==> src/rtl/dest_track_pipe_pkg.sv <==
// Shared types for the destination-tracking pipe (EX/MEM -> MEM/WB).
// Provides word/register/opcode types, the FSM state enum, the stage
// payload struct and the BUBBLE constant used on flush.
package dest_track_pipe_pkg;

  localparam int unsigned WORD_BITS = 32;
  localparam int unsigned REG_BITS  = 5;
  localparam int unsigned OP_BITS   = 6;

  typedef logic [WORD_BITS-1:0] word_t;
  typedef logic [REG_BITS-1:0]  regbits_t;

  typedef enum logic [OP_BITS-1:0] {
    RTYPE = 6'h00,
    ADDIU = 6'h09,
    LW    = 6'h23,
    SW    = 6'h2B
  } opcode_t;

  typedef enum logic [1:0] {
    RUN  = 2'd0,
    WAIT = 2'd1,
    DONE = 2'd2
  } dtrack_state_t;

  typedef struct packed {
    regbits_t rd;
    logic     regW;
    opcode_t  op;
    logic     dREN;
    logic     dWEN;
    word_t    data;
    word_t    store;
  } stage_t;

  localparam stage_t BUBBLE = '{
    rd:    '0,
    regW:  1'b0,
    op:    RTYPE,
    dREN:  1'b0,
    dWEN:  1'b0,
    data:  '0,
    store: '0
  };

endpackage

==> src/rtl/dest_stage_reg.sv <==
// One pipeline stage register carrying a stage_t payload.
// Ports: CLK, nRST (sync, active-low), en (advance), bubble (load BUBBLE
// instead of d), zero_rd_supp (force regW=0 when rd==0), d / q payload.
module dest_stage_reg
  import dest_track_pipe_pkg::*;
(
  input  logic   CLK,
  input  logic   nRST,
  input  logic   en,
  input  logic   bubble,
  input  logic   zero_rd_supp,
  input  stage_t d,
  output stage_t q
);

  stage_t d_eff;

  // $zero must never look like a forwarding source
  always_comb begin
    d_eff = d;
    if (bubble) begin
      d_eff = BUBBLE;
    end else if (zero_rd_supp && (d.rd == '0)) begin
      d_eff.regW = 1'b0;
    end
  end

  always_ff @(posedge CLK) begin
    if (!nRST) begin
      q <= '0;
    end else if (en) begin
      q <= d_eff;
    end
  end

endmodule

==> src/rtl/dest_track_pipe.sv <==
// EX/MEM and MEM/WB destination tracking for the forwarding unit, plus the
// EX/MEM data-memory handshake (dREN/dWEN vs dhit).
// Ports: CLK, nRST (sync active-low), ihit/dhit/flush control, idex_* inputs
// from ID/EX, dmem_rdata; outputs dREN/dWEN/daddr/dstore to data memory,
// exmem_* / memwb_* to the forwarding unit and register file, mem_stall.
// Optional: DEST_TRACK_STALL_CNT_EN adds stall_cycles (saturating count of
// mem_stall cycles).
module dest_track_pipe
  import dest_track_pipe_pkg::*;
#(
  parameter int unsigned WORD_W = 32,
  parameter int unsigned REG_W  = 5
) (
  input  logic              CLK,
  input  logic              nRST,
  input  logic              ihit,
  input  logic              dhit,
  input  logic              flush,
  input  logic [REG_W-1:0]  idex_rd,
  input  logic              idex_regW,
  input  logic [5:0]        idex_op,
  input  logic              idex_dREN,
  input  logic              idex_dWEN,
  input  logic [WORD_W-1:0] idex_result,
  input  logic [WORD_W-1:0] idex_store,
  input  logic [WORD_W-1:0] dmem_rdata,
  output logic              dREN,
  output logic              dWEN,
  output logic [WORD_W-1:0] daddr,
  output logic [WORD_W-1:0] dstore,
  output logic [REG_W-1:0]  exmem_rd,
  output logic              exmem_regW,
  output logic [5:0]        exmem_op,
  output logic [WORD_W-1:0] exmem_data,
  output logic [REG_W-1:0]  memwb_rd,
  output logic              memwb_regW,
  output logic [5:0]        memwb_op,
  output logic [WORD_W-1:0] memwb_wdata,
`ifdef DEST_TRACK_STALL_CNT_EN
  output logic [31:0]       stall_cycles,
`endif
  output logic              mem_stall
);

  dtrack_state_t state, state_n;
  stage_t        idex_s, exmem_q, memwb_d, memwb_q;
  word_t         hold_q;
  logic          advance_c;
  logic          incoming_mem_c;
  logic          unused_memwb;

  // Pipeline advances on ihit unless a memory op is still outstanding
  assign advance_c      = ihit & ((state != WAIT) | dhit);
  assign incoming_mem_c = ~flush & (idex_dREN | idex_dWEN);

  always_comb begin
    idex_s       = BUBBLE;
    idex_s.rd    = idex_rd;
    idex_s.regW  = idex_regW;
    idex_s.op    = opcode_t'(idex_op);
    idex_s.dREN  = idex_dREN;
    idex_s.dWEN  = idex_dWEN;
    idex_s.data  = idex_result;
    idex_s.store = idex_store;
  end

  // Writeback source: live load data in WAIT, held data once DONE
  always_comb begin
    memwb_d      = BUBBLE;
    memwb_d.rd   = exmem_q.rd;
    memwb_d.regW = exmem_q.regW;
    memwb_d.op   = exmem_q.op;
    memwb_d.data = exmem_q.data;
    if (exmem_q.dREN) begin
      memwb_d.data = (state == DONE) ? hold_q : dmem_rdata;
    end
  end

  dest_stage_reg u_exmem (
    .CLK          (CLK),
    .nRST         (nRST),
    .en           (advance_c),
    .bubble       (flush),
    .zero_rd_supp (1'b1),
    .d            (idex_s),
    .q            (exmem_q)
  );

  dest_stage_reg u_memwb (
    .CLK          (CLK),
    .nRST         (nRST),
    .en           (advance_c),
    .bubble       (1'b0),
    .zero_rd_supp (1'b1),
    .d            (memwb_d),
    .q            (memwb_q)
  );

  // FSM state register
  always_ff @(posedge CLK) begin
    if (!nRST) begin
      state <= RUN;
    end else begin
      state <= state_n;
    end
  end

  // FSM next-state
  always_comb begin
    state_n = state;
    if (advance_c) begin
      state_n = incoming_mem_c ? WAIT : RUN;
    end else if ((state == WAIT) && dhit) begin
      state_n = DONE;
    end
  end

  // Capture load data when memory completes before the pipe can move
  always_ff @(posedge CLK) begin
    if (!nRST) begin
      hold_q <= '0;
    end else if ((state == WAIT) && dhit && !ihit) begin
      hold_q <= dmem_rdata;
    end
  end

`ifdef DEST_TRACK_STALL_CNT_EN
  // Saturating stall counter
  always_ff @(posedge CLK) begin
    if (!nRST) begin
      stall_cycles <= '0;
    end else if (mem_stall && (stall_cycles != '1)) begin
      stall_cycles <= stall_cycles + 32'd1;
    end
  end
`endif

  assign mem_stall   = ~advance_c;
  assign dREN        = (state == WAIT) & exmem_q.dREN;
  assign dWEN        = (state == WAIT) & exmem_q.dWEN;
  assign daddr       = exmem_q.data;
  assign dstore      = exmem_q.store;
  assign exmem_rd    = exmem_q.rd;
  assign exmem_regW  = exmem_q.regW;
  assign exmem_op    = exmem_q.op;
  assign exmem_data  = exmem_q.data;
  assign memwb_rd    = memwb_q.rd;
  assign memwb_regW  = memwb_q.regW;
  assign memwb_op    = memwb_q.op;
  assign memwb_wdata = memwb_q.data;

  assign unused_memwb = ^{memwb_q.dREN, memwb_q.dWEN, memwb_q.store};

endmodule

==> config.mk <==
export PLATFORM = ihp-sg13g2
export DESIGN_NAME = dest_track_pipe
export DESIGN_NICKNAME = d
export VERILOG_FILES = /design/src/rtl/dest_track_pipe_pkg.sv /design/src/rtl/dest_stage_reg.sv /design/src/rtl/dest_track_pipe.sv
export SDC_FILE = /design/constraint.sdc
export NUM_CORES = 1
export LEC_CHECK = 0
export BUFFER_PORTS_ARGS = -buffer_cell sg13g2_buf_2
export CAP_MARGIN = 20
export CORE_MARGIN = 30
export CORE_UTILIZATION = 50
export DETAILED_ROUTE_END_ITERATION = 7
export GPL_ROUTABILITY_DRIVEN = 0
export GPL_TIMING_DRIVEN = 0
export PLACE_DENSITY = 0.75
export SYNTH_ARGS = -nofsm -noshare
export SYNTH_HDL_FRONTEND = slang
export SYNTH_SLANG_ARGS = --single-unit
==> constraint.sdc <==
create_clock -name CLK -period 1.2 [get_ports CLK]
set_clock_uncertainty 0.05 [all_clocks]
set_input_delay 0.06 -clock CLK [delete_from_list [all_inputs] [get_ports CLK]]
set_output_delay 0.06 -clock CLK [all_outputs]
set_load 0.02 [all_outputs]
# Word level (Yosys, flattened, before mapping)
# Cells that the tools add are included.
dict set report word_totals {
  word_cells 40
  input_bits 115
  out_inout_bits 155
  reg_bits 156
}
dict set report classes {
  n_reduce_logical 6
  n_bitwise 8
  eq_ne 3
  muxes 10
}
# op count
set op_table {}
lappend op_table {{2-to-1 mux 72 bit} 1}
lappend op_table {{2-to-1 mux 32 bit} 2}
lappend op_table {{logical NOT 5 bit} 2}
lappend op_table {{2-to-1 mux 5 bit} 1}
lappend op_table {{AND 1 bit} 4}
lappend op_table {{2-to-1 mux 1 bit} 4}
lappend op_table {{2-to-1 mux 2 bit} 2}
lappend op_table {{equality test 2 x 1 -> 1 bit, second input constant} 1}
lappend op_table {{equality test 2 bit, second input constant} 1}
lappend op_table {{logical AND 1 bit} 2}
lappend op_table {{inequality test 2 x 1 -> 1 bit, second input constant} 1}
lappend op_table {{NOT 1 bit} 2}
lappend op_table {{OR 1 bit} 2}
lappend op_table {{nonzero test 2 bit} 1}
lappend op_table {{logical NOT 1 bit} 1}

# Longest topological paths before layout
# Gate-level depths: netlist (run 1).
dict set report logic_depth {
  word_depth 4
  ltp_mapped 8
  mapped_depth_nobuf 5
}

# Hierarchy
# From an unflattened synthesis (run 1), not the netlist that was laid out.
dict set report unflattened {
  cells_unflattened 802
  hier_area_um2 16512.6
}
# module area_each_um2 cells_each seq_area_each_um2 n_inst
set modules_own_cells {}
lappend modules_own_cells {dest_stage_reg 5953.8 269 3821.1 2}
lappend modules_own_cells {dest_track_pipe 4604.9 264 1665.6 1}

# Worst setup path after synthesis (run 1)
# No wires, ideal clock.
dict set report synth_path {
  kind {reg-to-reg}
  start {register state[0]}
  end {register u_exmem.q[72] in the netlist's numbering}
  setup_slack_ns 0.190
  synth_period_minus_slack_ns 1.010
  path_buffers 2
  arrival_time_ns 0.843
  required_time_ns 1.033
  path_stages_with_launch 7
  cell_sequence {dfrbpq_1 > nor2b_2 > a21oi_2 > buf_8 > nor2_2 > buf_8 > a21o_1}
}
dict set report synth_between {
  elab_chain_cells 3
}
# item line_no
set synth_lines {}
lappend synth_lines {{start: declaration} dest_track_pipe.sv:45} ;# dtrack_state_t state, state_n;
lappend synth_lines {{start signal: assignment} dest_track_pipe.sv:104} ;# state <= state_n;
lappend synth_lines {{inequality test 2 x 1 -> 1 bit} dest_track_pipe.sv:53} ;# assign advance_c = ihit & ((state != WAIT) | dhit);
lappend synth_lines {{OR 1 bit} dest_track_pipe.sv:53}
lappend synth_lines {{AND 1 bit} dest_track_pipe.sv:53}
lappend synth_lines {{end signal: assignment} dest_stage_reg.sv:30} ;# q <= '0;
lappend synth_lines {{end signal: assignment} dest_stage_reg.sv:32} ;# q <= d_eff;
lappend synth_lines {{end: declaration} dest_stage_reg.sv:13} ;# output stage_t q
# No other way between the ends.
# A chain may end at the register's enable or synchronous reset.

# Worst setup path after layout (run 1)
dict set report layout_path {
  start {register state[0]}
  end {register u_memwb.q[52] in the netlist's numbering}
}
dict set report layout_between {
  elab_chain_cells 3
}
# item line_no
set layout_lines {}
lappend layout_lines {{equality test 2 bit / inequality test 2 x 1 -> 1 bit (equally long branches)} {dest_track_pipe.sv:75, dest_track_pipe.sv:53}}
lappend layout_lines {{2-to-1 mux 32 bit / OR 1 bit (equally long branches)} {dest_track_pipe.sv:75, dest_track_pipe.sv:53}}
lappend layout_lines {{2-to-1 mux 32 bit / AND 1 bit (equally long branches)} {dest_track_pipe.sv:74, dest_track_pipe.sv:53}}
lappend layout_lines {{end signal: assignment} dest_stage_reg.sv:30}
lappend layout_lines {{end signal: assignment} dest_stage_reg.sv:32}
lappend layout_lines {{end: declaration} dest_stage_reg.sv:13}
# Parallel ways exist; a longest one is shown, timed or not.

==> results of run 1 <==
-- worst max-delay path by stage --
stage	endpoint	slack, ns
floorplan	u_exmem.q[72]$_SDFFE_PN0P_	0.19
global placement	u_memwb.q[33]$_SDFFE_PN0P_	0.01
detailed placement	u_memwb.q[35]$_SDFFE_PN0P_	-0.54
CTS	mem_stall	-0.12
global route	u_memwb.q[52]$_SDFFE_PN0P_	-0.17
finish	u_memwb.q[52]$_SDFFE_PN0P_	-0.12
-- cells in the final DEF, fill, tap and decap left out, types with 13 or more instances in the layout --
master and instances:
nor4_2 25, nand2_1 108, nand2_2 13, nor3_2 17, nand3_1 81, a21oi_2 13, tiehi 156, buf_2 293
o21ai_1 14, dfrbpq_1 154, a21o_1 33, nand2b_1 35, buf_16 46, nor3_1 49, a21oi_1 29, buf_8 87
nand4_1 73, nor2_1 34, buf_1 183, dlygate4sd3_1 116
-- area by class of cell --
type	count	share of cell area, %
plain buffers	184	8.47
multi-input cells	543	22.4
clock inverters	4	0.0889
flip-flops and latches	156	31.2
tie cells	156	4.62
repair buffers	501	26.8
inverters	7	0.237
clock buffers	49	6.14
-- layer usage --
| metal | track usage [%] | vias to the layer above | share of wire (%) |
|---|---|---|---|
| Metal5 | 0 | - | 0.072 |
| Metal4 | 1.04 | 5 | 8.9 |
| Metal1 | - | 4392 | - |
| Metal2 | 32.0 | 4588 | 52 |
| Metal3 | 17.6 | 644 | 39 |
-- worst max-delay path, cell delays in order (launching register included) --
cell and delay, ns:
dfrbpq_2 0.19, buf_2 0.08, buf_1 0.07, nor2b_1 0.06
buf_2 0.11, buf_8 0.09, buf_16 0.07, buf_16 0.07
nor3_1 0.05, nor4_1 0.24, a21o_1 0.13
-- state kept, by name, indices dropped and copies added (netlist names) --
signal	count
u_exmem.q	78
u_memwb.q	44
hold_q	32
state	2
-- power groups by stage --
| stage | Clock, mW | Combinational [mW] | Sequential (mW) |
|---|---|---|---|
| 4_1_cts | 5.77 | 1.44 | 7.33 |
| 3_3_place_gp | 0 | 0.988 | 7.38 |
| 6_report | 5.84 | 1.74 | 7.34 |
| 3_5_place_dp | 0 | 1.06 | 7.39 |
| 2_1_floorplan | 0 | 0.543 | 7.38 |
| 5_1_grt | 6.06 | 1.83 | 7.35 |
-- cells by family after synthesis --
| group | Yosys count | share of synthesized area (%) |
|---|---|---|
| AO/OA/AOI/OAI | 89 | 6.48 |
| other | 1 | 0.0505 |
| flip-flops | 156 | 53.1 |
| AND/OR/NAND/NOR | 454 | 28.1 |
| buffers and inverters | 197 | 12.2 |
-- through the flow --
step,instance area [µm²],cells,setup WS [ns]
after floorplan,15500,1052,0.190
after global placement,17900,1319,0.0110
after detailed placement,18500,1397,-0.535
after CTS,23000,1594,-0.123
after global routing,24500,1600,-0.169
final,24500,1600,-0.125
-- what timing repair did --
action	4_1_cts	5_1_grt
gates resized for setup	133	166
setup buffers	31	15
setup endpoints to repair	156	148
hold endpoints to repair	143	0
pin swaps	12	114
hold buffers	117	0
==> implementation parameters, run 1 <==
Parameter                              Value

Outcome
  Outcome ... finished with violations
  Failing checks ... max-fanout violations, negative setup slack

Yosys
  Number of instances in the synthesized netlist ... about 900
  Post-synthesis cell type count ... 26
  Post-synthesis sequential area ratio ... 53.1%
  Cell type with the largest total area after synthesis ... dfrbpq_1
  Most numerous cell in the Yosys netlist ... dfrbpq_1
  Synth Register Bits ... about 160
  Portion of synthesized cell area occupied by the leading cell type ... between 50% and 60%
  Syn Area/Cell ... between 15 and 20 µm²
  Post-synthesis instance area ... about 0.014 mm²
  Yosys warnings ... 1
  Top cells by count, synth ... dfrbpq_1 (156), buf_1 (145), nand2_1 (121)
  Post-synth top flop ... dfrbpq_1
  Cells taking the most area after synthesis ... dfrbpq_1 (53%), buf_1 (7.3%), nand2_1 (6.1%)

Die
  Placement Rows ... 44
  Starting Density ... just over 50%
  Overall die area ... between 0.05 and 0.06 mm²
  Height of the die ... around 230 µm
  Well Taps ... 0
  Horiz. Die Dim ... about 230 µm
  Core Footprint ... roughly 0.028 mm²
  Number of placed I/O pins ... 270

STA
  Period utilization ... 110%
  Final setup vio count ... 37
  Count of endpoints failing hold in the final timing report ... 0
  Peak clock frequency supported by timing ... ~750 MHz
  Pins over their fanout limit ... 1
  Worst Tran Pin Value ... 0.271 ns
  Tmin final ... around 1.3 ns
  Setup TNS ... -1.22 ns
  Rel. slew slack ... about nine tenths
  Slack of the critical path ... -0.125 ns
  Setup repair after global routing missed its margin ... yes
  Final number of max-transition violations ... 0
  Hold slack final ... approximately 0.010 ns

Power
  Switching part of the total power ... between 10% and 20%
  Static power due to leakage ... just over 500 nW
  Net switching power ... 2.79 mW
  Power per Cell Area ... about 610 mW/mm²
  Tot Pwr ... around 15 mW
  Clock Power Share ... between 30% and 40%
  Cell Int Power ... 12.1 mW
  Maximum resistive drop on vdd ... between 10000 and 15000 µV
  Sequential share of power ... 49.2%
  Part of the power in combinational logic ... a little under an eighth

Clock tree
  Total CTS buffers ... 49
  Clock sink total ... roughly 160
  Clock tree from TritonCTS ... done
  Clock insertion delay at the later pin of the skew report ... between 0.3 and 0.4 ns
  Register clock-pin slew on the reported worst setup and hold paths ... about 0.030 ns
  Cell at the root of the clock tree ... buf_8
  Deepest clock path buffer count ... 3
  Maximum level of the CTS H-tree ... 5

Flow run
  Number of maximum-capacitance violations ... 0

Placed design
  Sum of net half-perimeters after detailed placement ... roughly 35 mm
  Port bufs ... ~270

Hold path
  Hold Path Depth ... 4
  Worst-case hold path end point ... u_exmem.q[65]$_SDFFE_PN0P_
  Min-delay worst type ... primary input to flip-flop
  Startpoint of the worst hold path ... flush

Routing
  Vias after detailed routing ... ~9600
  Number of nets still failing antenna checks after routing ... 0
  Initial DRT Pass Iterations ... 5
  1st-iter DRT viols ... approximately 920
  Final routed wire length divided by cell count ... 33.9 µm
  Wl on Metal2 ... 28.1 mm
  Wire length on Metal3 ... 21.3 mm
  Per-cell via count in the routed design ... between 6 and 7
  Final wirelength ... roughly 54 mm
  DRC violation count after routing ... 0
  Routed wl Metal4 ... roughly 4.8 mm

Setup path
  Worst-path fanout max ... 8
  Worst r2r dst ... u_memwb.q[52]$_SDFFE_PN0P_
  Nature of the critical path endpoint ... flip-flop
  Launch instance of the worst register-to-register path ... state[0]$_SDFFE_PN0P_
  Critical Path Source ... state[0]$_SDFFE_PN0P_
  Kind of critical path ... flip-flop to flip-flop
  Flop2flop setup slack ... -0.12 ns
  Count of cells along the worst register-to-register path ... 10
  Worst Setup Start Kind ... flip-flop
  Worst endpoint required time ... between 1 and 1.5 ns
  Data arrival time of the critical path ... about 1.5 ns

Global route
  Wire length of the first global-routing pass ... 71.1 mm
  Vias in the first global route ... around 9200
  Largest net degree at the start of global routing ... 17
  Initial antenna violation count ... 0
  GRT Util Overall ... between 10% and 20%
  Aggregate global routing overflow ... 0

Final layout
  Number of filler instances in the final layout ... 835
  Multi-input gate area ... 0.00549 mm²
  Final core utilization ... 87.2%
  Antenna cell count ... 0
  Storage cell area ... 0.00765 mm²
  Share of layout cells above drive strength 1 ... between 30 and 40%
  Final layout net count ... 1713
  Syn-to-layout area delta ... 70.3%
No activity file was read; power rests on OpenSTA's default activity.
==> run 2: changes to the inputs <==
--- a/config.mk
+++ b/config.mk
@@ -8,11 +8,11 @@
 export BUFFER_PORTS_ARGS = -buffer_cell sg13g2_buf_2
 export CAP_MARGIN = 20
 export CORE_MARGIN = 30
-export CORE_UTILIZATION = 50
+export CORE_UTILIZATION = 35
 export DETAILED_ROUTE_END_ITERATION = 7
 export GPL_ROUTABILITY_DRIVEN = 0
 export GPL_TIMING_DRIVEN = 0
-export PLACE_DENSITY = 0.75
+export PLACE_DENSITY = 0.54
 export SYNTH_ARGS = -nofsm -noshare
 export SYNTH_HDL_FRONTEND = slang
 export SYNTH_SLANG_ARGS = --single-unit
==> implementation parameters, run 2 (synthesis gave the netlist of run 1 again) <==
Parameter                              Value

Outcome
  Outcome ... finished with violations
  Failing checks ... max-fanout violations, negative setup slack

STA
  Count of endpoints failing hold in the final timing report ... 0
  Final setup vio count ... between 50 and 60
  Tmin final ... roughly 1.2 ns
  Peak clock frequency supported by timing ... between 800 and 900 MHz
  Final number of max-transition violations ... 0
  Setup repair after global routing missed its margin ... yes
  Period utilization ... 103%
  Rel. slew slack ... roughly nine tenths
  Slack of the critical path ... -0.0401 ns
  Pins over their fanout limit ... 1
  Hold slack final ... approximately 0.027 ns
  Worst Tran Pin Value ... around 0.26 ns

Die
  Core Footprint ... slightly above 0.04 mm²
  Horiz. Die Dim ... between 200 and 300 µm
  Starting Density ... 35.5%
  Height of the die ... approximately 260 µm
  Well Taps ... 0
  Overall die area ... around 0.069 mm²
  Number of placed I/O pins ... 270
  Placement Rows ... 53

Routing
  Initial DRT Pass Iterations ... 4
  Vias after detailed routing ... around 8300
  Final wirelength ... ~47 mm
  Wl on Metal2 ... ~25 mm
  DRC violation count after routing ... 0
  Per-cell via count in the routed design ... 5.25
  Final routed wire length divided by cell count ... a little under 30 µm
  Number of nets still failing antenna checks after routing ... 0
  Wire length on Metal3 ... approximately 21 mm
  Routed wl Metal4 ... approximately 1.2 mm
  1st-iter DRT viols ... roughly 350

Placed design
  Post-placement cell count ... 1397
  Port bufs ... about 270
  Pre-CTS setup slack ... -0.713 ns
  Sum of net half-perimeters after detailed placement ... approximately 37 mm

Global route
  Largest net degree at the start of global routing ... 17
  Vias in the first global route ... about 8800
  Aggregate global routing overflow ... 0
  GRT Util Overall ... slightly below 9%
  Initial antenna violation count ... 0
  Wire length of the first global-routing pass ... about 68 mm

Setup path
  Worst-path cell with the longest stage delay ... dfrbpq_2
  Data arrival time of the critical path ... ~1.1 ns
  Kind of critical path ... flip-flop to output pin
  Nature of the critical path endpoint ... output pin
  CP Cell Sequence ... nor2b_2 > a21oi_2 > buf_8 > buf_16 > inv_8 > buf_16 > buf_16 > buf_16
  Worst-path fanout max ... 6
  Family with the most delay on the worst path ... buffers and inverters
  Longest individual stage delay on the worst path ... between 0.15 and 0.2 ns
  Worst Setup Start Kind ... flip-flop
  Worst endpoint required time ... approximately 1.1 ns
  Crit-path most repeated cell ... buf_16
  Number of buffers and inverters on the critical path ... 6

Clock tree
  Maximum level of the CTS H-tree ... 5
  Clock sink total ... roughly 160
  Register clock-pin slew on the reported worst setup and hold paths ... 0.03 ns
  Total CTS buffers ... 49
  Deepest clock path buffer count ... 3
  Clock insertion delay at the later pin of the skew report ... roughly 0.37 ns
  Cell at the root of the clock tree ... buf_8
  Clock tree from TritonCTS ... done

Final layout
  Antenna cell count ... 0
  Largest registers ... u_exmem.q: 78 flops, u_memwb.q: 44 flops, hold_q: 32 flops
  Highest-count cells in the layout ignoring fill and taps ... buf_2 (296), buf_1 (184), tiehi (156)
  Post-route insts no fill ... between 1500 and 2000
  Leading cell type in the layout, fill and taps excluded ... buf_2
  Final layout net count ... about 1700
  Final core utilization ... slightly below 60%
  Syn-to-layout area delta ... 62.8%
  Flip-flop count of the largest register, all copies and words added ... between 70 and 80
  Largest Register ... u_exmem.q
  Share of layout cells above drive strength 1 ... between 20% and 30%

Power
  Tot Pwr ... approximately 15 mW
  Power per Cell Area ... around 630 mW/mm²
  Maximum resistive drop on vdd ... about 20000 µV
  Static power due to leakage ... about 1300 nW

Hold path
  Min-delay worst type ... primary input to flip-flop

Flow run
  Number of maximum-capacitance violations ... 0
run 2: area by class of cell:
type,instances,area [µm²]
fill,2232,17100
multi-input combinational,543,5240
tie,156,1130
clock buffer,49,1500
timing repair buffer,491,5890
inverter,7,65.3
buffer,184,1910
clock inverter,4,21.8
sequential,156,7650
run 2: report_power, final:
| group | internal (mW) | total (mW) | switching (mW) |
|---|---|---|---|
| sequential | 7.25 | 7.33 | 0.0749 |
| combinational | 0.795 | 1.54 | 0.741 |
| clock | 3.96 | 5.79 | 1.83 |
| total | 12.0 | 14.7 | 2.64 |
run 2: repair_timing:
action / 4_1_cts / 5_1_grt
hold buffers: 116 / 0
pin swaps: 15 / 36
setup buffers: 26 / 9
endpoints found under the setup margin: 156 / 147
endpoints found under the hold margin: 143 / 0
gates resized for setup: 143 / 59
run 2: metal layers:
metal / up-vias / part of all wire [%] / global-route usage, %
Metal1: 4385 / - / -
Metal5: - / 0 / 0
Metal3: 165 / 45 / 14.3
Metal4: 0 / 2.6 / 0.311
Metal2: 3791 / 53 / 21.4
run 2: worst min-delay path: cells and delay by family:
family                 cells  cell delay, ns
buffers and inverters      3            0.25
AND/OR/NAND/NOR            2            0.09
run 2: final timing paths:
path	from	end	slack (ns)	cells past startpoint
max	state[0]$_SDFFE_PN0P_	mem_stall	-0.04	8
min	nRST	u_exmem.q[74]$_SDFFE_PN0P_	0.03	5
max reg2reg	state[0]$_SDFFE_PN0P_	u_memwb.q[76]$_SDFFE_PN0P_	-0.04	11
min reg2reg	u_exmem.q[1]$_SDFFE_PN0P_	u_exmem.q[1]$_SDFFE_PN0P_	0.23	2
run 2: stage by stage:
step	setup TNS [ns]	cell area, µm²
2_1_floorplan	0	15500
4_1_cts	-3.11	22900
3_3_place_gp	-1.88	17900
3_5_place_dp	-75.48	18500
6_report	-0.590	23400
5_1_grt	-7.90	23400
